The PDK used here is IHP SG13G2 with a modified .lib file: the timing, capacitance and power values were changed, while the .lef, .gds and wire RC files are unchanged. All results below are for the modified .lib, and differ from what the original PDK gives.

<file path="src/rtl/serial_add_pkg.sv">
// Shared types and sizing helpers for the bit-serial adder controller.
package serial_add_pkg;

  typedef enum logic [1:0] {
    IDLE = 2'd0,
    RUN  = 2'd1,
    DONE = 2'd2
  } state_t;

  // Counter must hold 0..WIDTH-1 without wrapping; sized to WIDTH+1 values.
  function automatic int cnt_width(input int w);
    return (w < 1) ? 1 : $clog2(w + 1);
  endfunction

endpackage

</file>
<file path="src/rtl/fa_1bit.sv">
// Purely combinational 1-bit full adder shared by every bit step.
module fa_1bit (
  input  logic a,
  input  logic b,
  input  logic cin,
  output logic s,
  output logic cout
);

  assign s    = a ^ b ^ cin;
  assign cout = (a & b) | (a & cin) | (b & cin);

endmodule

</file>
<file path="src/rtl/serial_add_ctrl.sv">
// Bit-serial add controller: one full adder stepped WIDTH times, LSB first.
// Optional subtract/overflow support is built when SERIAL_ADD_SUB_EN is defined.
module serial_add_ctrl
  import serial_add_pkg::*;
#(
  parameter int WIDTH = 8
) (
  input  logic             clk,
  input  logic             rst_n,
  input  logic             start,
  input  logic [WIDTH-1:0] a,
  input  logic [WIDTH-1:0] b,
  input  logic             cin,
  output logic             ready,
  output logic             busy,
  output logic             done,
  output logic [WIDTH-1:0] sum,
  output logic             cout
`ifdef SERIAL_ADD_SUB_EN
  ,
  input  logic             sub,
  output logic             ovf
`endif
);

  localparam int CW = cnt_width(WIDTH);

  state_t           state, next_state;
  logic [WIDTH-1:0] a_sh, b_sh, next_a_sh, b_load;
  logic [CW-1:0]    cnt;
  logic             carry, carry_load;
  logic             fa_s, fa_cout;
  logic             last_bit, accept;

  fa_1bit u_fa (
    .a    (a_sh[0]),
    .b    (b_sh[0]),
    .cin  (carry),
    .s    (fa_s),
    .cout (fa_cout)
  );

  assign last_bit = (cnt == CW'(WIDTH - 1));
  assign accept   = start && ready;

  // The A shift register doubles as the partial sum: each sum bit enters at
  // the MSB as an operand bit leaves at the LSB, so it never exposes partials.
  generate
    if (WIDTH == 1) begin : g_narrow
      assign next_a_sh = fa_s;
    end else begin : g_wide
      assign next_a_sh = {fa_s, a_sh[WIDTH-1:1]};
    end
  endgenerate

`ifdef SERIAL_ADD_SUB_EN
  assign b_load     = sub ? ~b : b;
  assign carry_load = sub ? 1'b1 : cin;
`else
  assign b_load     = b;
  assign carry_load = cin;
`endif

  always_ff @(posedge clk) begin
    if (!rst_n) state <= IDLE;
    else        state <= next_state;
  end

  always_comb begin
    next_state = state;
    case (state)
      IDLE:    next_state = start ? RUN : IDLE;
      RUN:     next_state = last_bit ? DONE : RUN;
      DONE:    next_state = start ? RUN : IDLE;
      default: next_state = IDLE;
    endcase
  end

  always_comb begin
    ready = 1'b0;
    busy  = 1'b0;
    done  = 1'b0;
    case (state)
      IDLE:    ready = 1'b1;
      RUN:     busy  = 1'b1;
      DONE:    begin ready = 1'b1; done = 1'b1; end
      default: ready = 1'b0;
    endcase
  end

  // Result outputs change only on the final RUN step, i.e. on entry to DONE.
  always_ff @(posedge clk) begin
    if (!rst_n) begin
      a_sh  <= '0;
      b_sh  <= '0;
      carry <= 1'b0;
      cnt   <= '0;
      sum   <= '0;
      cout  <= 1'b0;
`ifdef SERIAL_ADD_SUB_EN
      ovf   <= 1'b0;
`endif
    end else if (accept) begin
      a_sh  <= a;
      b_sh  <= b_load;
      carry <= carry_load;
      cnt   <= '0;
    end else if (state == RUN) begin
      a_sh  <= next_a_sh;
      b_sh  <= b_sh >> 1;
      carry <= fa_cout;
      cnt   <= cnt + CW'(1);
      if (last_bit) begin
        sum  <= next_a_sh;
        cout <= fa_cout;
`ifdef SERIAL_ADD_SUB_EN
        ovf  <= carry ^ fa_cout;
`endif
      end
    end
  end

endmodule
</file>
<file path="config.mk">
export PLATFORM = ihp-sg13g2
export DESIGN_NAME = serial_add_ctrl
export DESIGN_NICKNAME = d
export VERILOG_FILES = /design/src/rtl/serial_add_pkg.sv /design/src/rtl/fa_1bit.sv /design/src/rtl/serial_add_ctrl.sv
export SDC_FILE = /design/constraint.sdc
export NUM_CORES = 1
export LEC_CHECK = 0
export BUFFER_PORTS_ARGS = -buffer_cell sg13g2_buf_2
export CAP_MARGIN = 20
export CORE_UTILIZATION = 45
export CTS_CLUSTER_DIAMETER = 200
export DETAILED_ROUTE_END_ITERATION = 10
export LIB_FILES = /design/modified/sg13g2_stdcell_typ_1p20V_25C.lib
export PLACE_DENSITY_LB_ADDON = 0.2
export SETUP_SLACK_MARGIN = 0.2
export SYNTH_ARGS = -nofsm -noshare
export SYNTH_HDL_FRONTEND = slang
export SYNTH_SLANG_ARGS = --single-unit
</file>
<file path="constraint.sdc">
create_clock -name clk -period 1.3 [get_ports clk]
set_input_delay 0.065 -clock clk [delete_from_list [all_inputs] [get_ports clk]]
set_output_delay 0.065 -clock clk [all_outputs]
set_load 0.1 [all_outputs]
</file>
<file path="ihp-sg13g2_excerpts/config.mk">
# Excerpt of ihp-sg13g2/config.mk
# A value set with ?= is a default, which the design's own settings replace.
export DONT_USE_CELLS += \
sg13g2_lgcp_1 \
sg13g2_sighold \
sg13g2_slgcp_1 \
sg13g2_dfrbp_2
export IO_PLACER_V ?= Metal2
export IO_PLACER_H ?= Metal3
export MIN_ROUTING_LAYER    ?= Metal2
export MAX_ROUTING_LAYER    ?= Metal5
</file>
<file path="ihp-sg13g2_excerpts/tech.lef">
# Excerpt of ihp-sg13g2/lef/sg13g2_tech.lef
LAYER Metal1
  TYPE ROUTING ;
  DIRECTION HORIZONTAL ;
  PITCH 0.42 ;
  WIDTH 0.16 ;
END Metal1
LAYER Metal2
  TYPE ROUTING ;
  DIRECTION VERTICAL ;
  PITCH 0.48 ;
  WIDTH 0.20 ;
END Metal2
LAYER Metal3
  TYPE ROUTING ;
  DIRECTION HORIZONTAL ;
  PITCH 0.42 ;
  WIDTH 0.20 ;
END Metal3
LAYER Metal4
  TYPE ROUTING ;
  DIRECTION VERTICAL ;
  PITCH 0.48 ;
  WIDTH 0.20 ;
END Metal4
LAYER Metal5
  TYPE ROUTING ;
  DIRECTION HORIZONTAL ;
  PITCH 0.42 ;
  WIDTH 0.20 ;
END Metal5
# Excerpt of ihp-sg13g2/lef/sg13g2_stdcell.lef
SITE CoreSite
  CLASS CORE ;
  SIZE 0.48 BY 3.78 ;
END CoreSite
</file>
<file path="ihp-sg13g2_excerpts/setRC.tcl">
# Excerpt of ihp-sg13g2/setRC.tcl
# kohm/um and pF/um, for estimates until the routed wires are extracted.
set_layer_rc -layer Metal2 -resistance 2.53519E-03 -capacitance 1.69121E-04
set_layer_rc -layer Metal3 -resistance 1.54329E-03 -capacitance 1.82832E-04
set_layer_rc -layer Metal4 -resistance 6.31424E-04 -capacitance 1.66454E-04
set_layer_rc -layer Metal5 -resistance 6.84051E-04 -capacitance 8.57431E-05
set_wire_rc -signal -resistance 2.07259E-03 -capacitance 1.73072E-04
set_wire_rc -clock -resistance 2.48603E-03 -capacitance 1.44812E-04
</file>
<file path="ihp-sg13g2_excerpts/modified/cells.lib">
/* Modified .lib (not the original IHP SG13G2 values) */
/* Excerpt of the modified library that the flow read. It holds, for a selection of cell families,
   the type with the most total area after synthesis (run 1). Some cells of the worst setup path
   after synthesis (run 1) are included. Some of that path's arcs have their delay table, with only
   the index points near the path's slews and loads. Of an arc's conditions, only those that set its
   delay on the path are kept. Further tables are examples, with their first few index points only.
   Other cells, attributes and tables are omitted. */
/* /design/modified/sg13g2_stdcell_typ_1p20V_25C.lib (modified) */
library (sg13g2_stdcell_typ_1p20V_25C) {
  delay_model : table_lookup;
  capacitive_load_unit (1,pf);
  leakage_power_unit : "1pW";
  time_unit : "1ns";
  voltage_unit : "1V";
  nom_voltage : 1.2;
  power_lut_template (POWER_7x7ds1) {
    variable_1 : input_transition_time;
    variable_2 : total_output_net_capacitance;
  }
  lu_table_template (TIMING_DELAY_7x7ds1) {
    variable_1 : input_net_transition;
    variable_2 : total_output_net_capacitance;
  }
  power_lut_template (passive_POWER_7x1ds1) {
    variable_1 : input_transition_time;
  }
  cell (sg13g2_a221oi_1) {
    area : 14.5152;
    cell_leakage_power : 157.856;
    pin (Y) {
      direction : "output";
      function : "!((A1*A2)+(B1*B2)+C1)";
      timing () {
        related_pin : "A1";
        timing_sense : negative_unate;
        timing_type : combinational;
        when : "(A2 * !B1 * !B2 * !C1)";
        cell_fall (TIMING_DELAY_7x7ds1) {
          index_1 ("0.6408, 1.263, 2.5074");
          index_2 ("0.001, 0.0234");
          values ( \
            "0.225239, 0.443964", \
            "0.301927, 0.597838", \
            "0.401134, 0.806356" \
          );
        }
      }
      internal_power () {
        related_pin : "C1";
        rise_power (POWER_7x7ds1) {
          index_1 ("0.0186, 0.0966");
          index_2 ("0.001, 0.0234");
          values ( \
            "0.00527376, 0.00571593", \
            "0.005071, 0.00537774" \
          );
        }
      }
    }
    pin (A1) {
      direction : "input";
      capacitance : 0.00317421;
    }
    pin (A2) {
      direction : "input";
      capacitance : 0.00321264;
    }
    pin (B1) {
      direction : "input";
      capacitance : 0.00312925;
    }
    pin (B2) {
      direction : "input";
      capacitance : 0.00323203;
    }
    pin (C1) {
      direction : "input";
      capacitance : 0.00305581;
    }
  }
  cell (sg13g2_and2_1) {
    area : 9.072;
    cell_leakage_power : 122.473;
    pin (X) {
      direction : "output";
      function : "(A*B)";
      timing () {
        related_pin : "A";
        timing_sense : positive_unate;
        timing_type : combinational;
        cell_rise (TIMING_DELAY_7x7ds1) {
          index_1 ("0.0186, 0.0966");
          index_2 ("0.001, 0.0234");
          values ( \
            "0.0868497, 0.176957", \
            "0.129018, 0.220401" \
          );
        }
      }
    }
    pin (A) {
      direction : "input";
      capacitance : 0.00216118;
    }
    pin (B) {
      direction : "input";
      capacitance : 0.0021557;
    }
  }
  cell (sg13g2_buf_1) {
    area : 7.2576;
    pin (X) {
      direction : "output";
      function : "A";
      timing () {
        related_pin : "A";
        timing_sense : positive_unate;
        timing_type : combinational;
        cell_rise (TIMING_DELAY_7x7ds1) {
          index_1 ("0.0186, 0.0966");
          index_2 ("0.108, 0.18, 0.3");
          values ( \
            "0.435202, 0.68351, 1.09699", \
            "0.47743, 0.725618, 1.1395" \
          );
        }
      }
    }
    pin (A) {
      direction : "input";
      capacitance : 0.0026029;
    }
  }
  cell (sg13g2_buf_8) {
    area : 23.5872;
    cell_leakage_power : 498.737;
    pin (X) {
      direction : "output";
      function : "A";
    }
    pin (A) {
      direction : "input";
      capacitance : 0.00985065;
    }
  }
  cell (sg13g2_dfrbpq_1) {
    area : 48.9888;
    cell_leakage_power : 495.201;
    pin (Q) {
      direction : "output";
      function : "IQ";
      timing () {
        related_pin : "CLK";
        timing_sense : non_unate;
        timing_type : rising_edge;
        cell_fall (TIMING_DELAY_7x7ds1) {
          index_1 ("0.0186, 0.0966");
          index_2 ("0.001, 0.0234");
          values ( \
            "0.202113, 0.273945", \
            "0.251381, 0.323377" \
          );
        }
      }
    }
    pin (CLK) {
      direction : "input";
      capacitance : 0.00279738;
      internal_power () {
        rise_power (passive_POWER_7x1ds1) {
          index_1 ("0.0186, 0.0966, 0.174");
          values ( \
            "0.0135876, 0.0131124, 0.0131449" \
          );
        }
      }
    }
    pin (D) {
      direction : "input";
      capacitance : 0.00143382;
    }
    pin (RESET_B) {
      direction : "input";
      capacitance : 0.00513753;
    }
    ff (IQ,IQN) {
      clear : "RESET_B'";
      clocked_on : "CLK";
      next_state : "D";
    }
  }
  cell (sg13g2_inv_1) {
    area : 5.4432;
    cell_leakage_power : 42.8422;
    pin (Y) {
      direction : "output";
      function : "!(A)";
      timing () {
        related_pin : "A";
        timing_sense : negative_unate;
        timing_type : combinational;
        cell_rise (TIMING_DELAY_7x7ds1) {
          index_1 ("0.0186, 0.0966");
          index_2 ("0.001, 0.0234, 0.039");
          values ( \
            "0.0250889, 0.103574, 0.156327", \
            "0.0485967, 0.155402, 0.210257" \
          );
        }
      }
    }
    pin (A) {
      direction : "input";
      capacitance : 0.00306817;
    }
  }
  cell (sg13g2_nand2_2) {
    area : 10.8864;
    cell_leakage_power : 120.446;
    pin (Y) {
      direction : "output";
      function : "!(A*B)";
      timing () {
        related_pin : "A";
        timing_sense : negative_unate;
        timing_type : combinational;
        cell_rise (TIMING_DELAY_7x7ds1) {
          index_1 ("0.0186, 0.0966");
          index_2 ("0.001, 0.0468");
          values ( \
            "0.0288272, 0.122237", \
            "0.0549504, 0.182386" \
          );
        }
      }
    }
    pin (A) {
      direction : "input";
      capacitance : 0.00631853;
    }
    pin (B) {
      direction : "input";
      capacitance : 0.00645584;
    }
  }
  cell (sg13g2_nor2_1) {
    area : 7.2576;
    cell_leakage_power : 99.5082;
    pin (Y) {
      direction : "output";
      function : "!(A+B)";
      internal_power () {
        related_pin : "B";
        rise_power (POWER_7x7ds1) {
          index_1 ("0.0186, 0.0966");
          index_2 ("0.001, 0.0234, 0.039");
          values ( \
            "0.00257644, 0.00305833, 0.00306122", \
            "0.00248022, 0.00276618, 0.00280715" \
          );
        }
      }
    }
    pin (A) {
      direction : "input";
      capacitance : 0.00343597;
    }
    pin (B) {
      direction : "input";
      capacitance : 0.00329854;
    }
  }
  cell (sg13g2_nor3_1) {
    area : 9.072;
    pin (Y) {
      direction : "output";
      function : "!(A+B+C)";
      timing () {
        related_pin : "C";
        timing_sense : negative_unate;
        timing_type : combinational;
        cell_rise (TIMING_DELAY_7x7ds1) {
          index_1 ("0.174, 0.3294");
          index_2 ("0.001, 0.0234");
          values ( \
            "0.0983257, 0.32196", \
            "0.121819, 0.38297" \
          );
        }
      }
    }
    pin (A) {
      direction : "input";
      capacitance : 0.00340241;
    }
    pin (B) {
      direction : "input";
      capacitance : 0.00341515;
    }
    pin (C) {
      direction : "input";
      capacitance : 0.0032756;
    }
  }
  cell (sg13g2_o21ai_1) {
    area : 9.072;
    cell_leakage_power : 111.443;
    pin (Y) {
      direction : "output";
      function : "!((A1+A2)*B1)";
      timing () {
        related_pin : "A1";
        timing_sense : negative_unate;
        timing_type : combinational;
        cell_rise (TIMING_DELAY_7x7ds1) {
          index_1 ("0.0186, 0.0966, 0.174");
          index_2 ("0.001, 0.0234, 0.039");
          values ( \
            "0.0775361, 0.259407, 0.383941", \
            "0.110604, 0.296997, 0.42186", \
            "0.132105, 0.329167, 0.454487" \
          );
        }
      }
    }
    pin (A1) {
      direction : "input";
      capacitance : 0.00252866;
    }
    pin (A2) {
      direction : "input";
      capacitance : 0.00250545;
    }
    pin (B1) {
      direction : "input";
      capacitance : 0.00240722;
    }
  }
  cell (sg13g2_tiehi) {
    area : 7.2576;
    cell_leakage_power : 53.4208;
    pin (L_HI) {
      direction : "output";
      function : "1";
    }
  }
  cell (sg13g2_xnor2_1) {
    area : 14.5152;
    cell_leakage_power : 181.133;
    pin (Y) {
      direction : "output";
      function : "!(A^B)";
      timing () {
        related_pin : "A";
        timing_sense : non_unate;
        timing_type : combinational;
        cell_rise (TIMING_DELAY_7x7ds1) {
          index_1 ("0.0186, 0.0966, 0.174");
          index_2 ("0.001, 0.0234");
          values ( \
            "0.083226, 0.285215", \
            "0.125365, 0.334432", \
            "0.151542, 0.376942" \
          );
        }
      }
    }
    pin (A) {
      direction : "input";
      capacitance : 0.00511583;
    }
    pin (B) {
      direction : "input";
      capacitance : 0.00463036;
    }
  }
}
</file>
Results with the modified .lib:
---- Use of the excerpt's cells after synthesis (run 1) ----
cells by type
  cell              count  area (um^2)
  dfrbpq_1          32     1567.6
  a221oi_1          11     159.7
  nor2_1            17     123.4
  and2_1            11     99.8
  nor3_1            10     90.7
  nand2_2           8      87.1
  buf_8             3      70.8
  o21ai_1           7      63.5
  buf_1             6      43.5
  xnor2_1           3      43.5
  inv_1             3      16.3
  tiehi             1      7.3
  other types (12)  51     531.4
  total             163    2904.7

---- Cell delays on the worst setup path before layout (run 1) ----
OpenSTA, ideal clock, no wires.
start of the path
  path kind ............................... register to register
  launch clock arrival .................... 0.0000 ns
arc by arc
  cell      pins      transitions   input transition (ns)  output load (pF)  arc delay (ns)  arrival at the output (ns)
  dfrbpq_1  CLK -> Q  rise -> fall  0.0000                 0.0178            0.2444          0.2444
  inv_1     A -> Y    fall -> rise  0.0823                 0.0122            0.0953          0.3396
  buf_1     A -> X    rise -> rise  0.0824                 0.1283            0.5398          0.8794
  a221oi_1  A1 -> Y   rise -> fall  0.6538                 0.0032            0.2484          1.1278
  nor3_1    C -> Y    fall -> rise  0.1999                 0.0014            0.1066          1.2344
at the end point
  arrival ................................. 1.2344 ns
  data required time ...................... 1.1188 ns
  path slack .............................. -0.1156 ns

Results with the modified .lib:
==> flow_metrics.env, run 1 <==
export IMPL_status="finished, final reports clean"
export IMPL_io_pins=32
export IMPL_die_x_um=115
export IMPL_synth_top_area_share_pct=54.0
export IMPL_path_clk_slew_ns=0.06
export IMPL_r2r_end="b_sh[1]"
export IMPL_timing_final_crit_share_pct=98.5
export IMPL_taps=0
export IMPL_powerDensity_nw_per_um2=618
export IMPL_numCtsBuffers=9
export IMPL_worstSetupEndpoint="b_sh[1]"
export IMPL_final_common_cell="buf_2"
export IMPL_grt_max_degree=9
export IMPL_drv_fanout=0
export IMPL_max_cap_viol_count=0
export IMPL_max_freq_mhz=781
export IMPL_setup_viol_count_final=0
export IMPL_worst_pin_slew_ns=0.269
export IMPL_grt_antenna_before_repair=0
export IMPL_numPortBuffers=31
export IMPL_cp_startpoint="state[1]"
export IMPL_cpMaxStageDelayCell="dfrbpq_1"
export IMPL_dpl_hpwl_mm=4.36
export IMPL_yosysUniqueCellTypes=24
export IMPL_arrival_ns=1.40
export IMPL_rsz0062_at_grt="true"
export IMPL_vias=1488
export IMPL_final_max_slew_viol_count=0
export IMPL_r2r_start="state[1]"
export IMPL_grt_remaining_overflow=0
export IMPL_dieHeight_um=115
export IMPL_synth_area_um2=2900
export IMPL_n_antenna_cell=0
export IMPL_finish_utilization_pct=69.4
export IMPL_ys_ff_latch=32
export IMPL_path_cells="nand2b_2 > buf_4 > inv_4 > buf_1 > nor2_2 > nand2_1 > a21oi_1"
export IMPL_worst_r2r_cell_count=7
export IMPL_place_congestion=0.485
export IMPL_maxSlewHeadroom_pct=89.3
export IMPL_hold_path_class="input port to flip-flop"
export IMPL_wl_mm=5.94
export IMPL_slowest_delay_ns=0.26
export IMPL_drive_gt1_share_pct=32.2
export IMPL_ff2ff_setup_slack_ns=0.02
export IMPL_fin_crit_ns=1.28
export IMPL_p_leak_nw=129
export IMPL_drt_iter0_drc=136
export IMPL_synth_area_top_cells="dfrbpq_1 54%, a221oi_1 5.5%, nor2_1 4.2%"
export IMPL_critPathCaptureType="flip-flop"
export IMPL_clock_skew_ns=0.0106
export IMPL_avgViaCountPerCell=5.39
export IMPL_cts_max_level=3
export IMPL_drtPass1Iterations=4
export IMPL_stdcell_count=276
export IMPL_criticalPathCategory="flip-flop to flip-flop"
export IMPL_tritoncts="built"
export IMPL_coreArea_um2=6020
export IMPL_fin_nets=291
export IMPL_critPathLaunchType="flip-flop"
export IMPL_cts_num_sinks=32
export IMPL_grt_pass1_wl_mm=9.48
export IMPL_area_delta_synth_final_pct=44.0
export IMPL_yosys_warnings=1
export IMPL_hold_viol_final=0
export IMPL_yosysTopAreaCell="dfrbpq_1"
export IMPL_seq_area_frac_synth_pct=54.0
export IMPL_placementRows=20
export IMPL_root_buffer="buf_4"
export IMPL_clkLatencyLatePin_ns=0.30
export IMPL_clock_path_buffers=2
export IMPL_grt_pass1_vias=1484
export IMPL_worst_hold_slack_ns=0.0236
export IMPL_nFillCells=291
export IMPL_syn_area_per_cell_um2=17.8
export IMPL_placedCellCount=239
export IMPL_drcViolationCount=0
export IMPL_cp_data_required_time_ns=1.42
export IMPL_irDropWorstVdd_v=0.00544
export IMPL_layout_common_cells="34 x buf_2, 32 x tiehi, 26 x dfrbpq_1"
export IMPL_routedWlPerCell_um=21.5
export IMPL_crit_fanout=7
export IMPL_die_area_um2=13300
export IMPL_drtAntennaViolNets=0
export IMPL_start_util_pct=48.2
export IMPL_track_usage_pct=6.41
export IMPL_synth_cells=163
[logic make-up (layout without fill, tap and decap cells)]
| kind of cell | after synthesis | in the layout | share of synthesized area (%) |
|---|---|---|---|
| other cells | 1 | 32 | 0.250 |
| buf+inv | 13 | 95 | 4.75 |
| compound gates | 39 | 39 | 16.0 |
| flops | 32 | 32 | 54.0 |
| simple gates | 73 | 73 | 22.5 |
| xor+xnor | 5 | 5 | 2.50 |
[power breakdown]
group | switching [W] | internal (W)
logic | 0.000143 | 0.000149
clock network | 0.000258 | 0.000303
registers | 0.0000246 | 0.00171
total | 0.000426 | 0.00216
[registers in the layout (all words and copies together), names as in the netlist]
signal and count:
cout 1, state 2, sum 8, carry 1, cnt 4, a_sh 8
b_sh 8
[stage by stage]
stage	setup TNS (ns)	power, W	area (um2)	setup WS [ns]
2_1_floorplan	0	0.00190	3160	0.100
5_1_grt	-0.177	0.00266	4180	-0.0368
3_5_place_dp	0	0.00196	3510	0.0267
4_1_cts	0	0.00255	3990	0.0361
3_3_place_gp	0	0.00195	3510	0.0564
6_report	0	0.00258	4180	0.0201
[worst min path at each step]
stage,start,to,slack (ns),cells past startpoint
5_1_grt,b[0],b_sh[0],0.02,3
2_1_floorplan,rst_n,a_sh[7],0.17,2
6_report,b[6],b_sh[6],0.02,3
4_1_cts,b[6],b_sh[6],0.01,3
3_3_place_gp,b[4],b_sh[4],0.29,3
3_5_place_dp,b[3],b_sh[3],0.29,3
[per-layer routing]
metal / vias up / wire, um / global-route usage (%)
Metal1: 782 / - / -
Metal2: 662 / 3470 / 17.8
Metal3: 44 / 2260 / 8.75
Metal4: 0 / 211 / 0.350
Metal5: - / 0 / 0
[cells in the mapped netlist (all sizes together)]
cell type and n:
inv 4, xnor2 3, a21oi 16, nand2 17, nand3 2, xor2 2, and2 11, o21ai 7
dfrbpq 32, buf 9, nor2 17, nor3 12, a221oi 11, and3 1, nand2b 10, nor2b 3
tiehi 1, a22oi 5
[cell type report]
type                            count  area, um2  area share [%]
Clock buffer                       16        181            4.34
Inverter                            4       34.5           0.824
Tie cell                           32        232            5.55
Timing Repair Buffer               75        947            22.6
Multi-Input combinational cell    117       1210            28.9
Sequential cell                    32       1580            37.7
[critical path, delay by kind of cell (launching register included)]
kind | cells | cell delay, ns
and+or+nand+nor | 3 | 0.41
AOI/OAI and AO/OA | 1 | 0.11
DFF | 1 | 0.26
buffers and inverters | 3 | 0.32
[what timing repair did]
item | in CTS | in global routing
setup buffers | 3 | 7
resized for setup | 21 | 19
endpoints found under the hold margin | 11 | 0
hold buffers | 11 | 0
pin swaps | 3 | 15
setup endpoints to repair | 33 | 34
Note: power is estimated with default switching activity, not from simulation.
==> inputs of run 2 (changes only) <==
- RECOVER_POWER: default -> 100
Results with the modified .lib:
==> run 2 against run 1 <==
Combinational power hardly changed. Hold slack improved by 0.0070 ns. Register-to-register slack hardly changed. Sequential power is essentially flat. Clock skew down 0.00090 ns. Non-clock buffer count unchanged. Highest routed layer unchanged. Utilization fell by 0.33 points. Critical path type unchanged. Largest power group unchanged. Final cell count stayed put.
==> flow_metrics.env, run 2 (same netlist as run 1, synthesis figures left out) <==
export IMPL_status="finished, final reports clean"
export IMPL_critPathLaunchType="flip-flop"
export IMPL_worst_pin_slew_ns=0.532
export IMPL_drive_gt1_share_pct=28.6
export IMPL_drcViolationCount=0
export IMPL_crit_fanout=8
export IMPL_hold_path_class="input port to flip-flop"
export IMPL_drt_iter0_drc=102
export IMPL_r2r_start="state[1]"
export IMPL_die_x_um=115
export IMPL_grt_pass1_vias=1484
export IMPL_dieHeight_um=115
export IMPL_layout_common_cells="32 x tiehi, 32 x buf_1, 26 x dfrbpq_1"
export IMPL_maxSlewHeadroom_pct=78.8
export IMPL_timing_final_crit_share_pct=98.3
export IMPL_coreArea_um2=6020
export IMPL_top_regs="a_sh x8, b_sh x8, sum x8"
export IMPL_holdPathStages=3
export IMPL_clkLatencyLatePin_ns=0.30
export IMPL_criticalPathCategory="flip-flop to flip-flop"
export IMPL_arrival_ns=1.40
export IMPL_track_usage_pct=6.41
export IMPL_globalRoutemetal2Util_pct=17.8
export IMPL_io_pins=32
export IMPL_cts_max_level=3
export IMPL_dpl_cell_area_um2=3510
export IMPL_hold_viol_final=0
export IMPL_setup_viol_count_final=0
export IMPL_worst_r2r_cell_count=6
export IMPL_tritoncts="built"
export IMPL_fin_area_um2=4160
export IMPL_max_cap_viol_count=0
export IMPL_grt_pass1_wl_mm=9.48
export IMPL_critPathCaptureType="flip-flop"
export IMPL_metal3_usage_pct=8.75
export IMPL_numPortBuffers=31
export IMPL_nFillCells=296
export IMPL_cp_common_cell="buf_8"
export IMPL_cp_data_required_time_ns=1.43
export IMPL_wl_mm=5.88
export IMPL_die_area_um2=13300
export IMPL_grt_antenna_before_repair=0
export IMPL_regArea_um2=1580
export IMPL_clock_path_buffers=2
export IMPL_numCtsBuffers=9
export IMPL_grt_metal4_usage_pct=0.350
export IMPL_ff2ff_setup_slack_ns=0.02
export IMPL_path_cells="nand2b_2 > nor3_2 > buf_8 > buf_8 > nand2_2 > a21oi_2"
export IMPL_rsz0062_at_grt="true"
export IMPL_min_to="b_sh[6]"
export IMPL_r2r_end="sum[3]"
export IMPL_cpMaxStageDelayCell="dfrbpq_1"
export IMPL_n_antenna_cell=0
export IMPL_fin_crit_ns=1.28
export IMPL_dpl_hpwl_mm=4.36
export IMPL_grt_remaining_overflow=0
export IMPL_total_power_w=0.00258
export IMPL_routedWlPerCell_um=21.3
export IMPL_grt_busiest_layer="Metal2"
export IMPL_root_buffer="buf_4"
export IMPL_grt_max_degree=9
export IMPL_path_clk_slew_ns=0.06
export IMPL_area_delta_synth_final_pct=43.3
export IMPL_multiInputGateArea_um2=1200
export IMPL_cts_num_sinks=32
export IMPL_start_util_pct=48.2
export IMPL_clock_skew_ns=0.00973
export IMPL_drtPass1Iterations=4
export IMPL_final_max_slew_viol_count=0
export IMPL_powerDensity_nw_per_um2=619
export IMPL_placementRows=20
export IMPL_irDropWorstVdd_v=0.00544
export IMPL_slowest_delay_ns=0.25
export IMPL_drtAntennaViolNets=0
export IMPL_taps=0
export IMPL_p_leak_nw=129
export IMPL_place_congestion=0.485
export IMPL_drv_fanout=0
export IMPL_vias=1473
export IMPL_fin_nets=291
export IMPL_max_freq_mhz=783
export IMPL_avgViaCountPerCell=5.34
export IMPL_hold_path_startpoint="b[6]"
## run 2: cell types whose count changed in the layout (fill, tap and decap cells not counted)
cell     change
buf_1        +9
buf_2        -9
nor2b_1      +1
nor2b_2      -1
## run 2: power breakdown
| group | internal, W | switching [W] |
|---|---|---|
| sequential | 0.00171 | 0.0000242 |
| combinational | 0.000149 | 0.000142 |
| clock | 0.000303 | 0.000253 |
## run 2: final cells by class
cell class	count	share of cell area, %
flip-flops and latches	32	37.9
repair buffers	75	22.4
multi-input cells	117	28.9
inverters	4	0.828
tie cells	32	5.58
clock buffers	16	4.36
## run 2: worst max-delay path, delay by kind of cell, from the launching register on
family / cells / cell delay, ns
simple gates: 3 / 0.49
flops: 1 / 0.25
buf+inv: 2 / 0.29
compound gates: 1 / 0.07
## run 2: worst max path at each step
stage	from	endpoint	slack [ns]
finish	state[1]	sum[3]	0.02
global route	state[1]	b_sh[1]	-0.04
CTS	cnt[0]	cout	0.04
detailed placement	cnt[1]	cout	0.03
global placement	cnt[1]	cout	0.06
floorplan	cnt[0]	sum[7]	0.10
## run 2: stage by stage
stage | hold WS (ns) | std cells | util, % | TNS, ns | setup WS (ns)
2_1_floorplan | 0.175 | 194 | - | 0 | 0.100
3_3_place_gp | 0.290 | 239 | 58.2 | 0 | 0.0564
3_5_place_dp | 0.292 | 239 | 58.2 | 0 | 0.0267
4_1_cts | 0.0107 | 269 | 66.3 | 0 | 0.0361
5_1_grt | 0.0157 | 276 | 69.1 | -0.177 | -0.0368
6_report | 0.0306 | 276 | 69.1 | 0 | 0.0225
## run 2: what timing repair did
item                       in CTS  in global routing
hold buffers                   11                  0
pin swaps                       3                 15
setup endpoints to repair      33                 34
gates resized for setup        21                 19
gates cloned                    0                  0
setup buffers                   3                  7
hold endpoints to repair       11                  0
## run 2: metal layers
metal   wire length (um)  part of all wire (%)
Metal5                 0                     0
Metal3              2240                    38
Metal2              3320                    56
Metal4               318                   5.4
==> inputs of run 3 (changes only) <==
- CORE_UTILIZATION: 45 -> 35
Results with the modified .lib:
==> run 3 against run 2 <==
Die area is 20% higher. Sequential share of layout area is 0.53 points lower. First-iteration DRC count is 32% lower. Clock-buffer cell count is 1 lower. Worst setup slack better by 0.038 ns. Clock skew is 0.0045 ns lower. Routed wire length is 0.58% lower. Sequential cell count stayed put. Cell area is 1.2% higher. Total power is 0.39% higher. Critical path depth is 1 lower. Hold slack better by 0.0024 ns.
==> flow_metrics.env, run 3 (same netlist as run 1, synthesis figures left out) <==
export IMPL_status="finished, final reports clean"
export IMPL_cp_data_required_time_ns=1.42
export IMPL_maxSlewHeadroom_pct=79.0
export IMPL_critPathLaunchType="flip-flop"
export IMPL_routedWlPerCell_um=21.2
export IMPL_n_antenna_cell=0
export IMPL_hold_path_class="input port to flip-flop"
export IMPL_tritoncts="built"
export IMPL_avgViaCountPerCell=5.13
export IMPL_drt_iter0_drc=69
export IMPL_fin_nets=292
export IMPL_clkLatencyLatePin_ns=0.30
export IMPL_rsz0062_at_grt="true"
export IMPL_placementRows=23
export IMPL_slowest_delay_ns=0.27
export IMPL_dpl_cell_area_um2=3490
export IMPL_powerDensity_nw_per_um2=614
export IMPL_criticalPathCategory="flip-flop to flip-flop"
export IMPL_path_clk_slew_ns=0.05
export IMPL_crit_fanout=5
export IMPL_dpl_hpwl_mm=4.25
export IMPL_cpMaxStageDelayCell="dfrbpq_2"
export IMPL_coreArea_um2=7890
export IMPL_drv_fanout=0
export IMPL_grt_pass1_wl_mm=9.06
export IMPL_ff2ff_setup_slack_ns=0.06
export IMPL_drive_gt1_share_pct=31.2
export IMPL_cts_max_level=3
export IMPL_dieHeight_um=126
export IMPL_critPathCaptureType="flip-flop"
export IMPL_irDropWorstVdd_v=0.00452
export IMPL_grt_pass1_vias=1508
export IMPL_die_x_um=126
export IMPL_grt_max_degree=9
export IMPL_clock_skew_ns=0.00525
export IMPL_fin_area_um2=4210
export IMPL_timing_final_crit_share_pct=95.3
export IMPL_numPortBuffers=31
export IMPL_wl_mm=5.84
export IMPL_io_pins=32
export IMPL_die_area_um2=15900
export IMPL_holdPathStages=3
export IMPL_hold_path_startpoint="a[7]"
export IMPL_final_max_slew_viol_count=0
export IMPL_cts_num_sinks=32
export IMPL_grt_remaining_overflow=0
export IMPL_root_buffer="buf_4"
export IMPL_drtAntennaViolNets=0
export IMPL_top_regs="a_sh x8, b_sh x8, sum x8"
export IMPL_layout_common_cells="32 x tiehi, 32 x buf_1, 28 x dfrbpq_1"
export IMPL_worst_pin_slew_ns=0.526
export IMPL_taps=0
export IMPL_finish_utilization_pct=53.4
export IMPL_drtPass1Iterations=4
export IMPL_path_cells="nand3_1 > nor3_2 > buf_2 > nand2b_1 > a21oi_2"
export IMPL_r2r_start="cnt[1]"
export IMPL_drcViolationCount=0
export IMPL_vias=1417
export IMPL_clock_path_buffers=2
export IMPL_area_delta_synth_final_pct=45.0
export IMPL_arrival_ns=1.36
export IMPL_track_usage_pct=5.30
export IMPL_worst_r2r_cell_count=5
export IMPL_max_cap_viol_count=0
export IMPL_hold_viol_final=0
export IMPL_grt_antenna_before_repair=0
export IMPL_p_leak_nw=233
export IMPL_start_util_pct=36.8
export IMPL_nFillCells=454
export IMPL_setup_viol_count_final=0
export IMPL_place_congestion=0.516
export IMPL_numCtsBuffers=9
export IMPL_max_freq_mhz=807
export IMPL_r2r_end="sum[0]"
export IMPL_min_to="a_sh[7]"
export IMPL_fin_crit_ns=1.24
run 3: critical path: cells and delay by family, from the launching register on:
kind                   cells  cell delay [ns]
flip-flops                 1             0.27
buffers and inverters      1             0.20
AO/OA/AOI/OAI              1             0.07
AND/OR/NAND/NOR            3             0.53
run 3: cell type report:
type / instances / area (um2) / area share (%)
inverter: 4 / 38.1 / 0.905
multi-input combinational: 117 / 1240 / 29.6
clock buffer: 15 / 174 / 4.14
tie: 32 / 232 / 5.51
timing repair buffer: 76 / 947 / 22.5
sequential: 32 / 1570 / 37.4
run 3: per-stage QoR:
stage / instances / setup TNS, ns / hold slack (ns) / total power [W] / setup slack (ns)
floorplan: 194 / 0 / 0.175 / 0.00190 / 0.100
global placement: 240 / 0 / 0.283 / 0.00196 / 0.0551
detailed placement: 240 / 0 / 0.284 / 0.00196 / 0.0290
CTS: 272 / 0 / 0.0103 / 0.00256 / 0.0524
global route: 276 / -0.0689 / 0.0129 / 0.00268 / -0.0189
finish: 276 / 0 / 0.0330 / 0.00259 / 0.0610
run 3: per-layer routing:
| metal | share of wire (%) | GRT usage (%) | wire length (um) | vias up |
|---|---|---|---|---|
| Metal5 | 0 | 0 | 0 | - |
| Metal1 | - | - | - | 789 |
| Metal4 | 1.0 | 0 | 60 | 0 |
| Metal3 | 42 | 8.11 | 2480 | 17 |
| Metal2 | 57 | 13.8 | 3310 | 611 |
run 3: repair_timing:
| item | in CTS | in global routing |
|---|---|---|
| hold endpoints to repair | 11 | 1 |
| pin swaps | 16 | 15 |
| resized for setup | 29 | 22 |
| hold buffers | 11 | 1 |
| endpoints found under the setup margin | 34 | 35 |
| setup buffers | 6 | 3 |
run 3: where the power goes:
| part | internal [W] | switching (W) |
|---|---|---|
| Combinational | 0.000162 | 0.000147 |
| Clock | 0.000294 | 0.000254 |
| Sequential | 0.00171 | 0.0000252 |
| Total | 0.00216 | 0.000426 |
run 3: worst max-delay path by stage:
stage | startpoint | end | slack (ns) | depth (start not counted)
2_1_floorplan | cnt[0] | sum[7] | 0.10 | 5
3_3_place_gp | state[0] | a_sh[2] | 0.06 | 6
3_5_place_dp | cnt[2] | sum[5] | 0.03 | 5
4_1_cts | state[1] | sum[0] | 0.05 | 5
5_1_grt | cnt[1] | sum[7] | -0.02 | 5
6_report | cnt[1] | sum[0] | 0.06 | 5
